[src/rtl/mux_sel_sequencer_pkg.sv]
// Shared constants and state encoding for the 8:1 mux scan sequencer.
package mux_seq_pkg;

  localparam int unsigned NSEL      = 8;
  localparam int unsigned SEL_W     = 3;
  localparam int unsigned DWELL_DEF = 4;

  typedef enum logic [1:0] {
    ST_IDLE = 2'd0,
    ST_SCAN = 2'd1,
    ST_DONE = 2'd2
  } state_e;

endpackage

[src/rtl/mux_sel_sequencer_if.sv]
// Sequencer <-> mux/environment signal bundle; master is the sequencer side.
interface mux_seq_if;
  import mux_seq_pkg::*;

  logic              start;
  logic [NSEL-1:0]   data_in;
  logic              y_in;
  logic [NSEL-1:0]   d_out;
  logic [SEL_W-1:0]  x;
  logic              busy;
  logic              done;
  logic [NSEL-1:0]   rx_word;
  logic              match;

  modport master (
    input  start, data_in, y_in,
    output d_out, x, busy, done, rx_word, match
  );

  modport slave (
    output start, data_in, y_in,
    input  d_out, x, busy, done, rx_word, match
  );

endinterface

[src/rtl/mux_sel_sequencer_dwell_counter.sv]
// Dwell timer: tick marks the last clock of each select value, then wraps to zero.
module dwell_counter #(
  parameter int unsigned CNT_W = 8,
  parameter int unsigned DWELL = 4
) (
  input  logic clk,
  input  logic rst,
  input  logic clr,
  input  logic en,
  output logic tick
);

  localparam logic [CNT_W-1:0] LAST = CNT_W'(DWELL - 1);

  logic [CNT_W-1:0] cnt_q;

  assign tick = (cnt_q == LAST);

  always_ff @(posedge clk or posedge rst) begin
    if (rst) begin
      cnt_q <= '0;
    end else if (clr) begin
      cnt_q <= '0;
    end else if (en) begin
      cnt_q <= tick ? '0 : cnt_q + CNT_W'(1);
    end
  end

endmodule

[src/rtl/mux_sel_sequencer.sv]
// Drives a latched word onto the 8:1 mux, scans X through all selects and
// compares the looped-back Y bits against the word sent.
module mux_sel_sequencer
  import mux_seq_pkg::*;
#(
  parameter int unsigned DWELL = DWELL_DEF,
  parameter int unsigned CNT_W = 8
) (
  input  logic      clk,
  input  logic      rst,
  mux_seq_if.master bus
);

  localparam logic [SEL_W-1:0] X_LAST = SEL_W'(NSEL - 1);

  state_e           state_q;
  logic [NSEL-1:0]  d_q;
  logic [NSEL-1:0]  rx_q;
  logic [SEL_W-1:0] x_q;
  logic             busy_q;
  logic             done_q;
  logic             match_q;

  logic             cnt_clr;
  logic             cnt_en;
  logic             tick;
  logic [NSEL-1:0]  rx_d;

  assign cnt_clr = (state_q == ST_IDLE) && bus.start;
  assign cnt_en  = (state_q == ST_SCAN);

  dwell_counter #(
    .CNT_W (CNT_W),
    .DWELL (DWELL)
  ) u_dwell (
    .clk  (clk),
    .rst  (rst),
    .clr  (cnt_clr),
    .en   (cnt_en),
    .tick (tick)
  );

  // Captured word with the current Y merged in, so the final compare sees bit 7.
  always_comb begin
    rx_d       = rx_q;
    rx_d[x_q]  = bus.y_in;
  end

  always_ff @(posedge clk or posedge rst) begin
    if (rst) begin
      state_q <= ST_IDLE;
      d_q     <= '0;
      rx_q    <= '0;
      x_q     <= '0;
      busy_q  <= 1'b0;
      done_q  <= 1'b0;
      match_q <= 1'b0;
    end else begin
      case (state_q)
        ST_IDLE: begin
          if (bus.start) begin
            d_q     <= bus.data_in;
            x_q     <= '0;
            rx_q    <= '0;
            match_q <= 1'b0;
            busy_q  <= 1'b1;
            state_q <= ST_SCAN;
          end
        end
        ST_SCAN: begin
          if (tick) begin
            rx_q <= rx_d;
            if (x_q == X_LAST) begin
              match_q <= (rx_d == d_q);
              done_q  <= 1'b1;
              state_q <= ST_DONE;
            end else begin
              x_q <= x_q + SEL_W'(1);
            end
          end
        end
        ST_DONE: begin
          done_q  <= 1'b0;
          busy_q  <= 1'b0;
          state_q <= ST_IDLE;
        end
        default: state_q <= ST_IDLE;
      endcase
    end
  end

  assign bus.d_out   = d_q;
  assign bus.x       = x_q;
  assign bus.busy    = busy_q;
  assign bus.done    = done_q;
  assign bus.rx_word = rx_q;
  assign bus.match   = match_q;

endmodule

[src/flat_wrapper.sv]
// flat-port wrapper written by rule: the top's interface ports become plain ports
module mux_sel_sequencer_flat import mux_seq_pkg::*;
#(
  parameter int unsigned DWELL = DWELL_DEF,
  parameter int unsigned CNT_W = 8
)
  (clk, rst, bus_start, bus_data_in, bus_y_in, bus_d_out, bus_x, bus_busy, bus_done, bus_rx_word, bus_match);
  mux_seq_if bus_i ();
  input  logic clk;
  input  logic rst;
  input wire logic [$bits(bus_i.start)-1:0] bus_start;
  input wire logic [$bits(bus_i.data_in)-1:0] bus_data_in;
  input wire logic [$bits(bus_i.y_in)-1:0] bus_y_in;
  output wire logic [$bits(bus_i.d_out)-1:0] bus_d_out;
  output wire logic [$bits(bus_i.x)-1:0] bus_x;
  output wire logic [$bits(bus_i.busy)-1:0] bus_busy;
  output wire logic [$bits(bus_i.done)-1:0] bus_done;
  output wire logic [$bits(bus_i.rx_word)-1:0] bus_rx_word;
  output wire logic [$bits(bus_i.match)-1:0] bus_match;
  assign bus_i.start = bus_start;
  assign bus_i.data_in = bus_data_in;
  assign bus_i.y_in = bus_y_in;
  assign bus_d_out = bus_i.d_out;
  assign bus_x = bus_i.x;
  assign bus_busy = bus_i.busy;
  assign bus_done = bus_i.done;
  assign bus_rx_word = bus_i.rx_word;
  assign bus_match = bus_i.match;
  mux_sel_sequencer #(.DWELL(DWELL), .CNT_W(CNT_W)) u_core (.clk(clk), .rst(rst), .bus(bus_i));
endmodule
[config.mk]
export PLATFORM = asap7
export DESIGN_NAME = mux_sel_sequencer_flat
export DESIGN_NICKNAME = d
export VERILOG_FILES = /design/src/rtl/mux_sel_sequencer_pkg.sv /design/src/rtl/mux_sel_sequencer_if.sv /design/src/rtl/mux_sel_sequencer_dwell_counter.sv /design/src/rtl/mux_sel_sequencer.sv /design/src/flat_wrapper.sv
export SDC_FILE = /design/constraint.sdc
export NUM_CORES = 1
export LEC_CHECK = 0
export BUFFER_PORTS_ARGS = -buffer_cell BUFx2_ASAP7_75t_R
export CORE_MARGIN = 0.5
export CORE_UTILIZATION = 50
export CORNER = BC
export DETAILED_ROUTE_END_ITERATION = 16
export GPL_TIMING_DRIVEN = 0
export PLACE_DENSITY = 0.75
export SETUP_SLACK_MARGIN = 5.0
export SYNTH_ARGS = -nofsm -noshare
export SYNTH_HDL_FRONTEND = slang
export SYNTH_SLANG_ARGS = --single-unit
[constraint.sdc]
# times in ps, capacitances in fF
create_clock -name clk -period 250 [get_ports clk]
set_input_delay 25 -clock clk [delete_from_list [all_inputs] [get_ports clk]]
set_output_delay 25 -clock clk [all_outputs]
set_load 2 [all_outputs]
==> impl_metrics.toml, run 1 <==
[worst_setup_path]
crit_required_ps = 275
setup.worst_path.class = "flip-flop to flip-flop"
critPathCaptureType = "flip-flop"
cp_startpoint_kind = "flip-flop"
worstPathArrival_ps = 236
cp_max_fo = 8

[clock_network]
postCtsSetupRepairBufs = 0
clkLatencyLatePin_ps = 38
cts.sinks = 32
post_cts.resized_instances = 0
clkTransAtPathRegs_ps = 25
ctsLongestPathBuffers = 2
cts_made_buffers = 5
cts_tree = "built"
holdBufCountCts = 0
htreeDepth = 2
ctsRootBufferMaster = "BUFx2_ASAP7_75t_R"

[sta]
worst_pin_slew_ps = 203
final_period_utilization_pct = 84.3
timing.final.hold_violations = 0
slew_headroom_pct = 36.5
slew_viol_final = 0
finalSetupTns_ps = 0
period_minus_slack_ps = 211
final.setup_skew_ps = 3.31
setup_viol_count_final = 0
fmax_mhz = 4750
grt_setup_unrepaired = "false"

[global_routing]
global_route.overflow_total = 0
groute.usage.overall_pct = 9.51
grt_pass1_vias = 1812
grt_first_pass_wirelength_um = 808
largest_net_degree_at_the_start_of_global_routing = 33

[route]
route.final.wire_length_um = 493
vias = 1960
routed_wire_length_per_instance_um = 1.56
m3_wirelength_um = 259
drt_first_pass_iters = 4
m4RoutedLength_um = 32
drtAntennaViolNets = 0
drc_errors = 0
detail_route.wirelength.m2_um = 179
drt_iter0_drc = 11
post_drt_via_cell_ratio = 6.18

[yosys]
synth_area_leader_cell = "DFFASRHQNx1_ASAP7_75t_R"
ys_ff_latch = 32
syn_area_per_cell_um2 = 0.141
post_synth_num_cell_types = 32
synth_top_flop_cell = "DFFASRHQNx1_ASAP7_75t_R"
ys_top_cells_by_area = "DFFASRHQNx1_ASAP7_75t_R 45%, XNOR2x2_ASAP7_75t_R 5.3%, OA21x2_ASAP7_75t_R 5.3%"
yosys.cell_count.top_type = "DFFASRHQNx1_ASAP7_75t_R"
syn_area_um2 = 27.0
synth_seq_area_share_pct = 44.9
synth-warning-count = 1
synthArstFlopShare_pct = 100
synthesis.instances = 191
synth.top_cells.by_count = "32 x DFFASRHQNx1_ASAP7_75t_R, 26 x INVx1_ASAP7_75t_R, 16 x AND3x1_ASAP7_75t_R, 14 x OA21x2_ASAP7_75t_R, 13 x AO21x1_ASAP7_75t_R"
netlist.area_leader.share_pct = 44.9

[finish]
insertedDiodeCount = 0
ratio_of_cells_with_drive_above_1_in_the_final_layout_pct = 36.5
area.growth.synth_to_final_pct = 22.6
finalNetCount = 274
sequential_cell_area_um2 = 12.1
final.fill_count = 299
multi_input_area_um2 = 12.4
post_layout_nonfiller_instances = 317

[placed_design]
placed_cells = 309
port_bufs = 33
gp_congestion = 0.521
post-dp-hpwl_um = 363

[run]
max_cap_viol_count = 0

[pwr]
ir_drop_v = 0.00613
power.density_nw_per_um2 = 34700
power.leakage_nw = 17.1

[floorplanning]
ios = 34
fp-row-count = 27
coreArea_um2 = 53.1
die_w_um = 8.35
die_height_um = 8.35
initial_core_util_pct = 50.8
design.die.area_um2 = 69.7

[hold_path]
worst_hold_path_type = "input port to flip-flop"

[outcome]
outcome = "finished, final reports clean"
==> per-stage QoR <==
step | power (W) | setup slack, ps | util, % | instance area [µm²] | hold WS, ps
after CTS | 0.00115 | 40.7 | 62.2 | 33.1 | 4.40
after global routing | 0.00119 | 36.0 | 62.2 | 33.1 | 2.73
after detailed placement | 0.00102 | 43.7 | 60.8 | 32.3 | 39.9
final | 0.00115 | 39.3 | 62.2 | 33.1 | 5.01
after global placement | 0.00102 | 45.6 | 60.8 | 32.3 | 38.6
after floorplan | 0.000909 | 53.9 | - | 28.3 | 29.5
==> cell type report <==
class	instances	area share, %
Multi-Input combinational cell	120	37.6
Sequential cell	32	36.7
Timing Repair Buffer	33	7.27
Tap cell	54	4.76
Inverter	30	4.32
Tie cell	32	4.23
Buffer	8	2.86
Clock buffer	6	1.81
Clock inverter	2	0.485
==> critical path, stage by stage, from the launching register on <==
cell and delay [ps]:
DFFASRHQNx1_ASAP7_75t_R 57, AND4x1_ASAP7_75t_R 26, AND4x1_ASAP7_75t_R 25, BUFx6f_ASAP7_75t_R 17, INVx3_ASAP7_75t_R 4, OR5x1_ASAP7_75t_R 29, OR4x1_ASAP7_75t_R 28, OAI21x1_ASAP7_75t_R 10
==> layer usage <==
metal | up-vias | track usage (%) | part of all wire, %
M7 | - | 0 | 0
M6 | 0 | 0 | 0
M5 | 0 | 3.36 | 4.5
M4 | 32 | 2.43 | 6.5
M3 | 95 | 19.8 | 53
M2 | 1084 | 20.9 | 36
M1 | 749 | - | -
==> report_power, final <==
group          total [W]  switching [W]  internal, W  leakage, nW
registers       0.000339      0.0000603     0.000279         3.60
logic           0.000676       0.000333     0.000343         12.9
clock network   0.000131      0.0000726    0.0000587        0.560
==> flip-flops by register name, summed over array words and instances (netlist names) <==
signal,cells
u_core.state_q,2
u_core.u_dwell.cnt_q,8
u_core.bus.d_out,8
u_core.bus.match,1
u_core.bus.busy,1
u_core.bus.done,1
u_core.bus.x,3
u_core.bus.rx_word,8
==> worst paths after layout <==
check                      cells past startpoint                     from                       to  slack, ps
setup / recovery                               7  u_core.u_dwell.cnt_q[4]         u_core.bus.match         39
hold / removal                                 2                 bus_y_in    u_core.bus.rx_word[1]          5
setup reg to reg                               7  u_core.u_dwell.cnt_q[4]         u_core.bus.match         39
max in group asynchronous                      2                      rst    u_core.bus.rx_word[5]        184
min in group asynchronous                      2                      rst  u_core.u_dwell.cnt_q[5]         35
hold reg to reg                                1    u_core.bus.rx_word[0]    u_core.bus.rx_word[0]         41
==> kinds of logic after synthesis <==
logic type	count (synthesis)	share of synthesized area [%]
other	1	0.162
xor gates and xnor gates	9	5.35
DFF	32	44.9
and+or+nand+nor	63	21.3
AOI/OAI and AO/OA	48	19.4
buffers and inverters	38	8.81
==> layout by cell type (no fill, tap or decap), drive strengths merged, types with 2 or more instances in the layout <==
| cell | instances |
|---|---|
| AO21 | 14 |
| AND2 | 5 |
| AO32 | 3 |
| DFFASRHQN | 32 |
| BUF | 47 |
| OR2 | 11 |
| OAI21 | 6 |
| NOR2 | 6 |
| AND4 | 4 |
| OR3 | 9 |
| OR4 | 2 |
| NAND2 | 8 |
| AND3 | 16 |
| AOI21 | 2 |
| TIEHI | 32 |
| INV | 32 |
| XNOR2 | 9 |
| OA21 | 14 |
| OAI22 | 6 |
(Power assumes the default switching activity.)
==> inputs of run 2 (changes only) <==
PLACE_DENSITY = 0.78   (was 0.75)
clock period = 190 ps   (was 250 ps; I/O delays follow)
==> run 2 against run 1 <==
Effect of this change:
- first-iteration DRC count grew to 3.6 times the previous value
- non-clock buffer count grew 18
- total power increased by 40%
- worst setup slack worse by 45 ps
- the run now ends with negative setup slack unresolved
- critical path type unchanged
- global-route usage grew 0.36 points
- count of clock-buffer cells in the layout is 2 higher
- maximum frequency grew 7.8%
- clock power is 21% higher
- combinational power rose by 51%
- via count is 5.9% higher
- sequential share of layout area is 2.1 points lower
- highest routed layer unchanged
==> impl_metrics.toml, run 2 (same netlist as run 1, synthesis figures left out) <==
[outcome]
outcome = "finished with violations"
violations = "negative setup slack"

[pwr]
comb_power_share_pct = 63.4
sequentialPowerShare_pct = 26.8
power_switching_w = 0.000636
p_int_w = 0.000975
share_clk_of_total_power_pct = 9.8
ir_drop_v = 0.00879
post-layout-total-power_w = 0.00161
power.density_nw_per_um2 = 45800
power.leakage_nw = 19.7
sw_frac_of_total_pct = 39.5

[global_routing]
grt_first_pass_wirelength_um = 842
largest_net_degree_at_the_start_of_global_routing = 33
grt_pass1_vias = 1849
global_route.overflow_total = 0
groute.usage.overall_pct = 9.87

[floorplanning]
coreArea_um2 = 53.1
fp-row-count = 27
ios = 34
initial_core_util_pct = 50.8
design.die.area_um2 = 69.7
die_w_um = 8.35
die_height_um = 8.35

[worst_setup_path]
setup.reg_to_reg.worst_slack_ps = -5
critPathCaptureType = "flip-flop"
worstPathArrival_ps = 220
cp_startpoint_kind = "flip-flop"
crit_required_ps = 215
setup.worst_path.class = "flip-flop to flip-flop"
reg2reg_depth = 7
cp_max_fo = 5

[route]
route.final.wire_length_um = 517
drt_iter0_drc = 40
post_drt_via_cell_ratio = 6.19
routed_wire_length_per_instance_um = 1.54
drc_errors = 0
m3_wirelength_um = 262
drtAntennaViolNets = 0
detail_route.wirelength.m2_um = 185
m4RoutedLength_um = 49
vias = 2075
drt_first_pass_iters = 4

[finish]
most-common-layout-cells = "44 x BUFx2_ASAP7_75t_R, 32 x DFFASRHQNx1_ASAP7_75t_R, 32 x TIEHIx1_ASAP7_75t_R, 26 x INVx1_ASAP7_75t_R, 15 x AND3x1_ASAP7_75t_R"
final_common_cell = "BUFx2_ASAP7_75t_R"
area.growth.synth_to_final_pct = 30.2
finalNetCount = 292
final_design_area_no_fill_um2 = 35.1
insertedDiodeCount = 0
ratio_of_cells_with_drive_above_1_in_the_final_layout_pct = 42.0
final.fill_count = 293

[sta]
fmax_mhz = 5120
worst_pin_slew_ps = 202
slew_headroom_pct = 36.9
finalSetupTns_ps = -5.38
worst_hold_slack_ps = 0.388
setup_ws_ps = -5.38
final.setup_skew_ps = 3.30
final_period_utilization_pct = 103
timing.final.hold_violations = 0
period_minus_slack_ps = 195
setup_viol_count_final = 1
slew_viol_final = 0
grt_setup_unrepaired = "true"

[placed_design]
dpl_worst_slack_ps = -11.7
post-dp-hpwl_um = 352
port_bufs = 33
place_area_um2 = 32.3
gp_congestion = 0.536

[hold_path]
worst_hold_path_type = "input port to flip-flop"
whs_path_depth = 2

[clock_network]
ctsRootBufferMaster = "BUFx2_ASAP7_75t_R"
clkTransAtPathRegs_ps = 23
clkLatencyLatePin_ps = 37
cts_made_buffers = 5
ctsLongestPathBuffers = 2
cts.sinks = 32
cts_tree = "built"
htreeDepth = 2

[run]
max_cap_viol_count = 0
-- run 2: cell types whose count changed in the layout (fill, tap and decap cells not counted), moves of 2 or more --
cell / change
BUFx2_ASAP7_75t_R: +3
BUFx6f_ASAP7_75t_R: +5
BUFx3_ASAP7_75t_R: +12
INVx4_ASAP7_75t_R: -2
-- run 2: final cells by class --
cell class | instances | area (µm²) | area share, %
well taps | 54 | 1.57 | 4.48
tie cells | 32 | 1.40 | 3.98
flip-flops and latches | 32 | 12.1 | 34.5
clock buffers | 8 | 0.685 | 1.95
repair buffers | 51 | 4.14 | 11.8
plain buffers | 8 | 1.06 | 3.03
inverters | 30 | 1.46 | 4.15
multi-input cells | 120 | 12.7 | 36.1
-- run 2: what timing repair did --
item / in CTS / in global routing
gates cloned: 0 / 1
gates resized for setup: 2 / 8
pin swaps: 6 / 10
hold buffers: 0 / 0
setup buffers: 11 / 6
setup endpoints to repair: 7 / 11
-- run 2: power by group through the flow --
stage	clock [W]	sequential (W)	combinational, W
2_1_floorplan	0	0.000445	0.000751
3_3_place_gp	0	0.000452	0.000883
3_5_place_dp	0	0.000453	0.000886
4_1_cts	0.000158	0.000431	0.000960
5_1_grt	0.000165	0.000438	0.00106
6_report	0.000158	0.000432	0.00102
-- run 2: path summary, 6_finish.rpt --
check,startpoint,end
max,u_core.bus.x[0],u_core.bus.match
min,bus_y_in,u_core.bus.rx_word[1]
max reg2reg,u_core.bus.x[0],u_core.bus.match
min reg2reg,u_core.bus.rx_word[0],u_core.bus.rx_word[0]
max in group asynchronous,rst,u_core.bus.done
min in group asynchronous,rst,u_core.u_dwell.cnt_q[7]
-- run 2: routing by layer --
layer,up-vias,track usage [%],part of all wire [%]
M7,-,0,0
M6,0,0,0
M5,0,3.05,3.5
M4,29,2.73,9.5
M3,135,20.2,51
M2,1126,22.2,36
M1,785,-,-
-- run 2: worst max-delay path: stages, from the launching register on --
cell	delay, ps
DFFASRHQNx1_ASAP7_75t_R	48
BUFx6f_ASAP7_75t_R	19
AND2x2_ASAP7_75t_R	17
AND3x1_ASAP7_75t_R	18
AO21x1_ASAP7_75t_R	16
XNOR2x2_ASAP7_75t_R	27
OR4x1_ASAP7_75t_R	27
OAI21x1_ASAP7_75t_R	10
-- run 2: metrics by stage --
step	utilization (%)	std cells
global placement	60.8	309
finish	66.1	335
floorplan	-	222
detailed placement	60.8	309
CTS	64.3	328
global route	66.1	335
